`config.mk`:
```
export PLATFORM = ihp-sg13g2
export DESIGN_NAME = bst_update_scheduler
export DESIGN_NICKNAME = d
export VERILOG_FILES = /design/src/rtl/bst_update_scheduler.sv
export SDC_FILE = /design/constraint.sdc
export NUM_CORES = 1
export LEC_CHECK = 0
export ABC_CLOCK_PERIOD_IN_PS = 1550
export BUFFER_PORTS_ARGS = -buffer_cell sg13g2_buf_2
export CAP_MARGIN = 15
export CELL_PAD_IN_SITES_DETAIL_PLACEMENT = 1
export CELL_PAD_IN_SITES_GLOBAL_PLACEMENT = 1
export CORE_ASPECT_RATIO = 0.75
export CORE_MARGIN = 20
export CORE_UTILIZATION = 35
export DETAILED_ROUTE_END_ITERATION = 8
export PLACE_DENSITY_LB_ADDON = 0.1
export SETUP_SLACK_MARGIN = 0.4
export SLEW_MARGIN = 20
export SYNTH_ARGS = -nofsm -noshare
export SYNTH_HDL_FRONTEND = slang
export SYNTH_SLANG_ARGS = --single-unit
```
`constraint.sdc`:
```
create_clock -name clk -period 1.55 [get_ports clk]
set_input_delay 0.3875 -clock clk [delete_from_list [all_inputs] [get_ports clk]]
set_output_delay 0.3875 -clock clk [all_outputs]
set_load 0.02 [all_outputs]
```
`src/rtl/bst_update_scheduler.sv`:
```
// bst_update_scheduler: funnels mispredict (B) and buffered resolve (A) updates into the BST write port and runs flush walks.
// Optional BST_COALESCE_EN: A merges into queued entries with the same index, B invalidates queued stale entries.
module bst_update_scheduler #(
  parameter int DEPTH = 4,
  parameter int BST_LENGTH = 16384,
  parameter int INDEX_W = 14
) (
  input  logic        clk,
  input  logic        rst_n,
  input  logic        a_valid,
  output logic        a_ready,
  input  logic [31:0] a_pc,
  input  logic [1:0]  a_status,
  input  logic [31:0] a_target,
  input  logic        b_valid,
  output logic        b_ready,
  input  logic [31:0] b_pc,
  input  logic [1:0]  b_status,
  input  logic [31:0] b_target,
  input  logic        flush_req,
  output logic        flush_busy,
  output logic        wr_en,
  output logic [31:0] wr_pc,
  output logic [1:0]  wr_status,
  output logic [31:0] wr_target
);
  localparam int PW = $clog2(DEPTH);
`ifdef BST_COALESCE_EN
  localparam bit COAL = 1'b1;
`else
  localparam bit COAL = 1'b0;
`endif
  typedef enum logic {IDLE, FLUSH} state_t;
  state_t state, state_nxt;
  logic [31:0] f_pc [DEPTH];
  logic [1:0] f_status [DEPTH];
  logic [31:0] f_target [DEPTH];
  logic [DEPTH-1:0] f_v;
  logic [PW-1:0] rd_ptr, wr_ptr, a_slot, slot;
  logic [PW:0] count;
  logic [INDEX_W:0] idx;
  logic idle, full, b_hs, a_hs, flush_go, pop, push, a_match, a_kill, walk_done;
  assign idle = state == IDLE;
  assign full = count == (PW+1)'(DEPTH);
  assign b_hs = b_valid && b_ready;
  assign a_hs = a_valid && a_ready;
  assign flush_go = idle && flush_req;
  assign pop = idle && !flush_go && !b_hs && count != '0;
  assign push = a_hs && !a_match && !flush_go;
  assign a_kill = COAL && b_hs && a_pc[INDEX_W:1] == b_pc[INDEX_W:1];
  assign walk_done = idx == (INDEX_W+1)'(BST_LENGTH);
  // Scan oldest to youngest so the youngest match wins; a head being popped this edge is not a merge target.
  always_comb begin
    a_match = 1'b0;
    a_slot = '0;
    slot = '0;
    for (int k = 0; k < DEPTH; k++) begin
      slot = rd_ptr + PW'(k);
      if (COAL && f_v[slot] && f_pc[slot][INDEX_W:1] == a_pc[INDEX_W:1] && !(pop && k == 0)) begin
        a_match = 1'b1;
        a_slot = slot;
      end
    end
  end
  always_ff @(posedge clk or negedge rst_n) begin
    if (!rst_n) state <= IDLE;
    else state <= state_nxt;
  end
  always_comb state_nxt = idle ? (flush_req ? FLUSH : IDLE) : (walk_done ? IDLE : FLUSH);
  always_comb begin
    a_ready = idle && (!full || a_match);
    b_ready = idle;
    flush_busy = !idle;
  end
  always_ff @(posedge clk or negedge rst_n) begin
    if (!rst_n) begin
      rd_ptr <= '0;
      wr_ptr <= '0;
      count <= '0;
      f_v <= '0;
    end else if (flush_go) begin
      rd_ptr <= '0;
      wr_ptr <= '0;
      count <= '0;
      f_v <= '0;
    end else if (idle) begin
      for (int k = 0; k < DEPTH; k++)
        if (COAL && b_hs && f_pc[k][INDEX_W:1] == b_pc[INDEX_W:1]) f_v[k] <= 1'b0;
      if (pop) f_v[rd_ptr] <= 1'b0;
      if (push) f_v[wr_ptr] <= !a_kill;
      if (a_hs && a_match) f_v[a_slot] <= !a_kill;
      rd_ptr <= rd_ptr + PW'(pop);
      wr_ptr <= wr_ptr + PW'(push);
      count <= count + (PW+1)'(push) - (PW+1)'(pop);
    end
  end
  always_ff @(posedge clk) begin
    if (a_hs) begin
      f_pc[a_match ? a_slot : wr_ptr] <= a_pc;
      f_status[a_match ? a_slot : wr_ptr] <= a_status;
      f_target[a_match ? a_slot : wr_ptr] <= a_target;
    end
  end
  always_ff @(posedge clk or negedge rst_n) begin
    if (!rst_n) begin
      wr_en <= 1'b0;
      wr_pc <= '0;
      wr_status <= '0;
      wr_target <= '0;
      idx <= '0;
    end else if (!idle) begin
      wr_en <= !walk_done;
      idx <= walk_done ? '0 : idx + (INDEX_W+1)'(1);
      if (!walk_done) begin
        wr_pc <= 32'(idx[INDEX_W-1:0]);
        wr_status <= '0;
        wr_target <= '0;
      end
    end else if (b_hs) begin
      wr_en <= 1'b1;
      wr_pc <= b_pc;
      wr_status <= b_status;
      wr_target <= b_target;
    end else if (pop && f_v[rd_ptr]) begin
      wr_en <= 1'b1;
      wr_pc <= f_pc[rd_ptr];
      wr_status <= f_status[rd_ptr];
      wr_target <= f_target[rd_ptr];
    end else begin
      wr_en <= 1'b0;
    end
  end
endmodule

```
; ---- After elaboration in Yosys (flattened, before gate mapping)
; Memories as Yosys holds them, arrays and structs flattened.
; Index checks and enable logic that the tools add are counted.
[classes]
n_reduce_logical = 18
addsub = 5
n_bitwise = 4
n_lt_le_gt_ge = 4
mux = 39
n_eq_ne = 4
[ops]
columns = operator, count
row1 = $mux 32, 8
row2 = $mux 4, 6
row3 = $mux 2, 8
row4 = $add 15x1->15 const B, 1
row5 = $eq 15x15->1 const B, 1
row6 = $mux 15, 1
row7 = $logic_and 1x1->1, 11
row8 = $mux 1, 11
row9 = $lt 2x3->1 const B, 2
row10 = $mux 3, 2
row11 = $reduce_bool 3->1, 2
row12 = $add 2x1->2, 2
row13 = $and 4x4->4, 1
row14 = $demux 1 s2, 2
row15 = $ge 2x1->1 const B, 2
row16 = $logic_not 1->1, 4
row17 = $not 4->4, 1
row18 = $or 4x4->4, 1
row19 = $add 3x1->3, 1
row20 = $eq 3x3->1 const B, 1
row21 = $sub 3x1->3, 1
row22 = $bmux 1 s2, 1
row23 = $ne 2x1->1 const B, 1
row24 = $ne 2x2->1 const B, 1
row25 = 2 further kinds, 2
[totals]
register_bits = 94
mem_count = 3
out_inout_bits = 70
word_cells = 87
input_bits = 137
ramBits = 264
[mem_list]
columns = memory, words, word_bits, rd, rd_ports_with_merged_regs, wr, line
row1 = f_pc, 4, 32, 1, 0, 1, 35  ; logic [31:0] f_pc [DEPTH];
row2 = f_target, 4, 32, 1, 0, 1, 37  ; logic [31:0] f_target [DEPTH];
row3 = f_status, 4, 2, 1, 0, 1, 36  ; logic [1:0] f_status [DEPTH];

; ---- Logic depth before layout (Yosys ltp)
; Gate-level depths: netlist of the first run.
[depth]
word_depth = 13
depth_mapped = 10
mapped_depth_nobuf = 6

; ---- Least setup slack after synthesis of the first run
; No wires, ideal clock.
[synth_path]
kind = input to register
from = in flush_req
to = reg wr_pc[10]
setup_ns = 0.141
path_slack_ns = 0.235
arrival_time_ns = 1.174
cell_stages = 8
required_ns = 1.409
path_buffers = 4
cell_sequence = buf_1 nand3b_1 a21o_1 buf_4 and2_1 buf_8 buf_8 a221oi_1
[synth_via]
elab_chain_cells = 8
[synth_rtl]
columns = element, line
row1 = start: declaration, 20  ; input logic flush_req,
row2 = $logic_and 1x1->1, 47  ; assign flush_go = idle && flush_req;
row3 = $logic_not 1->1, 48  ; assign pop = idle && !flush_go && !b_hs && count != '0;
row4 = $logic_and 1x1->1 (3 in series), 48
row5 = $logic_and 1x1->1, 124  ; end else if (pop && f_v[rd_ptr]) begin
row6 = $reduce_bool 3->1 (no line), n/a
row7 = $reduce_and 2->1 (no line), n/a
row8 = end signal: assignment, 115  ; wr_pc <= 32'(idx[INDEX_W-1:0]);
row9 = end signal: assignment, 121  ; wr_pc <= b_pc;
row10 = end signal: assignment, 126  ; wr_pc <= f_pc[rd_ptr];
row11 = end: declaration, 23  ; output logic [31:0] wr_pc,
; Every way passes these cells.
; A chain may end at the register's enable or synchronous reset.

; ---- Worst setup path in the final report of the first run
[layout_path]
from = reg idx[7]
to = reg state
[layout_via]
elab_chain_cells = 3
[layout_rtl]
columns = element, line
row1 = start: declaration, 41  ; logic [INDEX_W:0] idx;
row2 = start signal: assignment, 113  ; idx <= walk_done ? '0 : idx + (INDEX_W+1)'(1);
row3 = $eq 15x15->1, 51  ; assign walk_done = idx == (INDEX_W+1)'(BST_LENGTH);
row4 = $mux 1 (2 in series), 69  ; always_comb state_nxt = idle ? (flush_req ? FLUSH : IDLE) : (walk_done ? IDLE : FLUSH);
row5 = net state_nxt, 34  ; state_t state, state_nxt;
row6 = end signal: assignment, 67  ; else state <= state_nxt;
row7 = end: declaration, 34
; The timed path passes the listed nets, and every way through them passes these cells.

==> results.md, run 1 <==
* Run status: finished, final reports clean
* Ys Warns at 1
* # DRC at 0
* Hold endpoint: wr_target[5]
* CP startpoint kind: flop
* Max-cap violations at 0
* Slew @ Worst Pin at 0.313 ns
* Area of the die at 110000 sq um
* Final core occ at 47.5%
* WHS at 0.305 ns
* Diodes inserted at 0
* Sink Count at 358
* Seq/Total Area, Yosys at 58.8%
* Kind of critical path: reg2reg
* RePlAce Congestion at 0.481
* Layout Nets at 1990
* Final setup viols at 0
* Largest net degree at the start of global routing at 9
* Critical-path maximum fanout at 2
* GRT Overall Usage at 7.50%
* Most common cell after layout, fill and taps aside: dfrbpq_1
* Peak supply drop at 8.97 mV
* Core Box Area at 83900 sq um
* Max Fclk at 761 MHz
* Max-slew violation count at 0
* Critical hold path startpoint: wr_target[5]
* Horiz. Die Dim at 377 um
* Place WS at 0.0350 ns
* Initial Util at 35.5%
* Aggregate global routing overflow at 0
* Cell Rows at 66
* Hold path depth at 1
* Cell Area, Synth at 29800 sq um
* WL/cell at 35.1 um
* Final setup TNS at 0 ns
* WL Metal3 at 28400 um
* Routed vias/inst at 5.77
* Initial antenna violation count at 0
* LEAKAGE at 2950 nW
* Final WL at 65000 um
* Num CTS Buffers at 54
* Area of the multi-input gates at 11400 sq um
* Final period util at 84.8%
* Reg area at 17600 sq um
* Cells after Synth at 1174
* Vias at 10700
* Final setup margin at 0.235 ns
* First-pass GRT wire length at 95800 um
* Post-route ant nets at 0
* Vias in the first global route at 12300
* Avg Cell Area, Syn at 25.4 sq um
* Pwr per Cell Area at 587 nW/um^2
* Hold crit path type: reg2reg
* DRT Metal2 WL at 36500 um
* PortBufs at 206
* I/O pin count at 207
* Max-fanout violation count at 0
* RSZ-0062 raised after global routing: true
* Max Root-Sink Buffers at 3
* Netlist cell types at 35
* Worst reg2reg path depth at 11
* Root Driver: buf_16
* #FFs+latches synth at 358
* Final instance area at 39900 sq um
* CTS tree: done
* Skew-Pair Late Insertion Delay at 0.28 ns
* FILL cells at 5041
* Worst Clk Skew at 0.00633 ns
* Tap Count at 0
* CP Capture Type: flop
* Commonest cells after routing, fill and taps aside: dfrbpq_1 (348), mux2_1 (270), tiehi (264)
* R2R Setup Slk at 0.24 ns
* Post-DP HPWL at 48800 um
* Reg clk slew, reported paths at 0.02 ns
* Share of layout cells above drive strength 1 at 24.7%
* WP data arrival at 1.48 ns
* Post-layout minimum cycle time at 1.31 ns
* Drt initial violations at 334
* Worst r2r src: idx[7]
* Final hold violations at 0
* Worst r2r dst: state
* Routed wl Metal4 at 181 um
* Detailed Routing Iterations Pass 1 at 4
* Critical Path RT at 1.72 ns
* Slew HR at 87.5%
* Syn-to-layout area delta at 33.8%
* CTS H-tree depth at 3
* Height of the die at 293 um
* Dpl cell area at 34300 sq um
[where the power goes]
part,internal [W],total (W),switching [W]
clock,0.00535,0.00817,0.00282
sequential,0.0132,0.0135,0.000260
combinational,0.000971,0.00175,0.000778
total,0.0196,0.0234,0.00386
[stage by stage]
stage	std cells	power, W
after global routing	1855	0.0241
after floorplan	1437	0.0146
final	1855	0.0234
after detailed placement	1714	0.0153
after global placement	1714	0.0153
after CTS	1811	0.0235
[cells by family after synthesis]
group | share of synthesized area [%]
buf+inv | 3.87
other cells | 0.0243
xor+xnor | 0.925
compound gates | 5.65
mux | 25.0
flops | 58.8
simple gates | 5.69
[registers in the layout (all words and copies together) (netlist names)]
signal	cells
f_v	4
rd_ptr	2
wr_status	2
idx	15
wr_ptr	2
count	3
wr_en	1
wr_target	32
wr_pc	32
state	1
f_target	128
f_status	8
f_pc	128
[area by class of cell]
| cell class | instances | share of cell area, % |
|---|---|---|
| flip-flops and latches | 358 | 44.0 |
| multi-input cells | 698 | 28.5 |
| repair buffers | 455 | 15.9 |
| clock buffers | 57 | 6.48 |
| tie cells | 264 | 4.80 |
| inverters | 22 | 0.350 |
| clock inverters | 1 | 0.0182 |
[synth_stat cells (all sizes together)]
master | count | area [sq um]
tiehi | 1 | 7.26
inv | 22 | 125
dfrbpq | 358 | 17500
nor2 | 14 | 109
nor3 | 56 | 515
nand3b | 5 | 63.5
a22oi | 5 | 54.2
xor2 | 2 | 29.0
mux2 | 270 | 4900
nand2 | 19 | 142
and3 | 1 | 12.7
o21ai | 22 | 200
buf | 95 | 1030
mux4 | 67 | 2550
nor4 | 3 | 32.7
nand4 | 5 | 54.4
nor2b | 2 | 18.1
nand2b | 9 | 87.1
or2 | 3 | 27.2
a21o | 56 | 711
and2 | 56 | 508
or3 | 5 | 63.5
a21oi | 66 | 604
a221oi | 8 | 116
xnor2 | 17 | 247
nand3 | 7 | 63.5
[how the worst max path moves through the flow]
| stage | startpoint | endpoint | slack [ns] | depth (start not counted) |
|---|---|---|---|---|
| after floorplan | flush_req | wr_pc[10] | 0.29 | 8 |
| after global placement | a_valid | f_target[3][7] | 0.04 | 7 |
| after detailed placement | b_valid | wr_target[24] | 0.03 | 7 |
| after CTS | rd_ptr[0] | wr_pc[10] | 0.22 | 7 |
| after global routing | rd_ptr[0] | wr_target[2] | 0.16 | 7 |
| final | idx[7] | state | 0.24 | 11 |
[worst max-delay path: stages (launching register included)]
cell,delay (ns)
dfrbpq_2,0.18
nor4_2,0.16
nand4_1,0.15
buf_1,0.10
buf_1,0.06
buf_1,0.07
buf_2,0.08
buf_1,0.06
buf_1,0.07
buf_1,0.06
or3_1,0.14
and2_1,0.08
[repair_timing]
item | in CTS | in global routing
pin swaps | 32 | 27
setup endpoints to repair | 342 | 342
hold buffers | 0 | 0
setup buffers | 39 | 44
gates resized for setup | 148 | 109
[layer usage]
layer,vias to the layer above,GRT usage (%),part of all wire (%)
Metal1,5725,-,-
Metal2,4955,18.4,56
Metal3,25,12.2,44
Metal4,0,0,0.28
Metal5,-,0,0
No activity file was read; power rests on OpenSTA's default activity.
==> run 2: changes to the inputs <==
--- a/config.mk
+++ b/config.mk
@@ -5,7 +5,7 @@
 export SDC_FILE = /design/constraint.sdc
 export NUM_CORES = 1
 export LEC_CHECK = 0
-export ABC_CLOCK_PERIOD_IN_PS = 1550
+export ABC_CLOCK_PERIOD_IN_PS = 1300
 export BUFFER_PORTS_ARGS = -buffer_cell sg13g2_buf_2
 export CAP_MARGIN = 15
 export CELL_PAD_IN_SITES_DETAIL_PLACEMENT = 1
==> constraint.sdc (replaced) <==
create_clock -name clk -period 1.3 [get_ports clk]
set_input_delay 0.325 -clock clk [delete_from_list [all_inputs] [get_ports clk]]
set_output_delay 0.325 -clock clk [all_outputs]
set_load 0.02 [all_outputs]
==> results.md, run 2 (synthesized netlist as in run 1, its figures left out) <==
* Biggest regs: f_pc (128), f_target (128)
* Largest net degree at the start of global routing at 9 (unchanged)
* Critical-path top delay cell: dfrbpq_2
* Crit path top cell by count: buf_1
* Post-DP HPWL at 49500 um (+1.4%)
* CP cell instances: nor4_2 -> nand4_1 -> buf_1 -> buf_2 -> buf_2 -> buf_1 -> buf_1 -> buf_1 -> buf_1 -> buf_1 -> or3_1 -> and2_1
* Drt initial violations at 389 (+16%)
* Critical hold path startpoint: a_pc[4]
* Final setup margin at -0.0752 ns (-0.310 ns)
* Clk pwr share at 34.4% (-0.5 points)
* Critical-path maximum fanout at 2 (unchanged)
* Sw Ratio at 16.5% (+0.056 points)
* Cell Rows at 66 (unchanged)
* CP Buf/Inv Count at 8 (+1)
* Critical Path RT at 1.47 ns (-0.25 ns)
* PortBufs at 206 (unchanged)
* Slowest Stage Delay on Critical Path at 0.18 ns (about the same)
* Detailed Routing Iterations Pass 1 at 4 (unchanged)
* Post-layout minimum cycle time at 1.38 ns (+0.0603 ns)
* Worst Clk Skew at 0.0100 ns (+0.00367 ns)
* Area of the die at 110000 sq um (unchanged)
* Most common cell after layout, fill and taps aside: dfrbpq_1
* Top delay family on crit path: buffers and inverters
* Kind of critical path: reg2reg
* WHS at 0.262 ns (-0.0435 ns)
* Pwr per Cell Area at 665 nW/um^2 (+13%)
* Layout Nets at 2084 (+4.7%)
* Max-slew violation count at 0 (unchanged)
* Final period util at 106% (+21 points)
* Syn-to-layout area delta at 43.0%
* Max-fanout violation count at 0 (unchanged)
* Final WL at 66600 um (+2.4%)
* Commonest cells after routing, fill and taps aside: dfrbpq_1 (286), mux2_1 (270), tiehi (264)
* Hold crit path type: in2reg
* Crit. Startpoint: idx[7]
* WL/cell at 34.2 um (-2.6%)
* Max-cap violations at 0 (unchanged)
* Initial Util at 35.5% (unchanged)
* Share of layout cells above drive strength 1 at 28.7% (+3.9 points)
* Final setup viols at 59 (+59)
* Slew HR at 91.1% (+3.6 points)
* Initial antenna violation count at 0 (unchanged)
* CTS tree: done
* Core Box Area at 83900 sq um (unchanged)
* Post-route ant nets at 0 (unchanged)
* Worst r2r src: idx[7]
* FILL cells at 4917 (-2.5%)
* Sink Count at 358 (unchanged)
* Num CTS Buffers at 54 (unchanged)
* CP startpoint kind: flop
* I/O pin count at 207 (unchanged)
* Int Power at 0.0236 W (+21%)
* CP Capture Type: flop
* Reg clk slew, reported paths at 0.03 ns (about the same)
* RSZ-0062 raised after global routing: true
* WP data arrival at 1.54 ns (+0.06 ns)
* Slew @ Worst Pin at 0.223 ns (-0.0894 ns)
* Routed vias/inst at 5.68 (-1.6%)
* Max Fclk at 727 MHz (-4.4%)
* Power share of the combinational group at 8.9% (+1.4 points)
* Horiz. Die Dim at 377 um (unchanged)
* Dpl cell area at 35200 sq um (+2.6%)
* Aggregate global routing overflow at 0 (unchanged)
* LEAKAGE at 2840 nW (-3.7%)
* First-pass GRT wire length at 98700 um (+3.0%)
* Height of the die at 293 um (unchanged)
* Vias at 11100 (+3.4%)
* Peak supply drop at 11.9 mV (+33%)
* Skew-Pair Late Insertion Delay at 0.28 ns (about the same)
* Failing checks: setup timing
* Run status: finished, violations left
* Vias in the first global route at 12600 (+2.5%)
* Tap Count at 0 (unchanged)
* GRT Overall Usage at 7.70% (+0.20 points)
* Psw at 0.00469 W (+21%)
* Sequential fraction of design power at 56.7% (-0.9 points)
* Root Driver: buf_16
* Diodes inserted at 0 (unchanged)
* Max Root-Sink Buffers at 3 (unchanged)
* CTS H-tree depth at 3 (unchanged)
* Final hold violations at 0 (unchanged)
* # DRC at 0 (unchanged)
* Final instance area at 42600 sq um (+6.9%)
* RePlAce Congestion at 0.486 (+0.96%)
==> run 2: cell count changes in the layout (fill, tap and decap cells not counted), sizes merged <==
cell | before | now
buf | 512 | 606
==> run 2: area by class of cell <==
type / count / area (sq um) / share of cell area (%)
clock buffers: 57 / 2590 / 6.07
tie cells: 264 / 1920 / 4.49
repair buffers: 549 / 8950 / 21.0
multi-input cells: 698 / 11300 / 26.6
clock inverters: 1 / 7.26 / 0.0170
inverters: 22 / 161 / 0.379
flip-flops and latches: 358 / 17700 / 41.4
==> run 2: path summary, 6_finish.rpt <==
path	endpoint	slack (ns)	cells after the start
worst max-delay path	state	-0.08	12
worst min-delay path	f_pc[1][4]	0.26	2
worst max register to register	state	-0.08	12
worst min register to register	f_target[1][23]	0.31	1
max in group asynchronous	wr_ptr[0]	0.62	3
min in group asynchronous	wr_target[22]	0.41	2
==> run 2: timing repair <==
item,in CTS,in global routing
hold buffers,0,0
endpoints found under the setup margin,424,428
pin swaps,42,18
setup buffers,111,29
resized for setup,334,51
==> run 2: power groups by stage <==
stage / registers, W / logic [W] / clock network, W
floorplan: 0.0161 / 0.00134 / 0
global placement: 0.0161 / 0.00214 / 0
detailed placement: 0.0161 / 0.00216 / 0
CTS: 0.0161 / 0.00242 / 0.00989
global route: 0.0161 / 0.00272 / 0.0103
finish: 0.0161 / 0.00251 / 0.00975
==> run 2: worst register-to-register path, stage by stage (launching register included) <==
cell and delay, ns:
dfrbpq_2 0.18, nor4_2 0.14, nand4_1 0.15, buf_1 0.10, buf_2 0.07, buf_2 0.07, buf_1 0.06, buf_1 0.06
buf_1 0.07, buf_1 0.07, buf_1 0.06, or3_1 0.15, and2_1 0.08
==> run 2: metal layers <==
layer	vias to the layer above	routed length [um]	track usage, %
Metal2	5097	37100	18.8
Metal3	48	29200	12.6
Metal1	5919	-	-
Metal4	0	273	0
Metal5	-	0	0
==> run 2: through the flow <==
step / worst slack [ns] / setup TNS [ns] / util [%] / total power, W / std cells
2_1_floorplan: 0.0679 / 0 / - / 0.0175 / 1437
3_3_place_gp: -0.0763 / -5.63 / 41.9 / 0.0183 / 1751
3_5_place_dp: -0.101 / -7.48 / 41.9 / 0.0183 / 1751
4_1_cts: -0.0228 / -0.0546 / 49.9 / 0.0284 / 1920
5_1_grt: -0.195 / -8.82 / 50.8 / 0.0291 / 1949
6_report: -0.0752 / -2.48 / 50.8 / 0.0283 / 1949
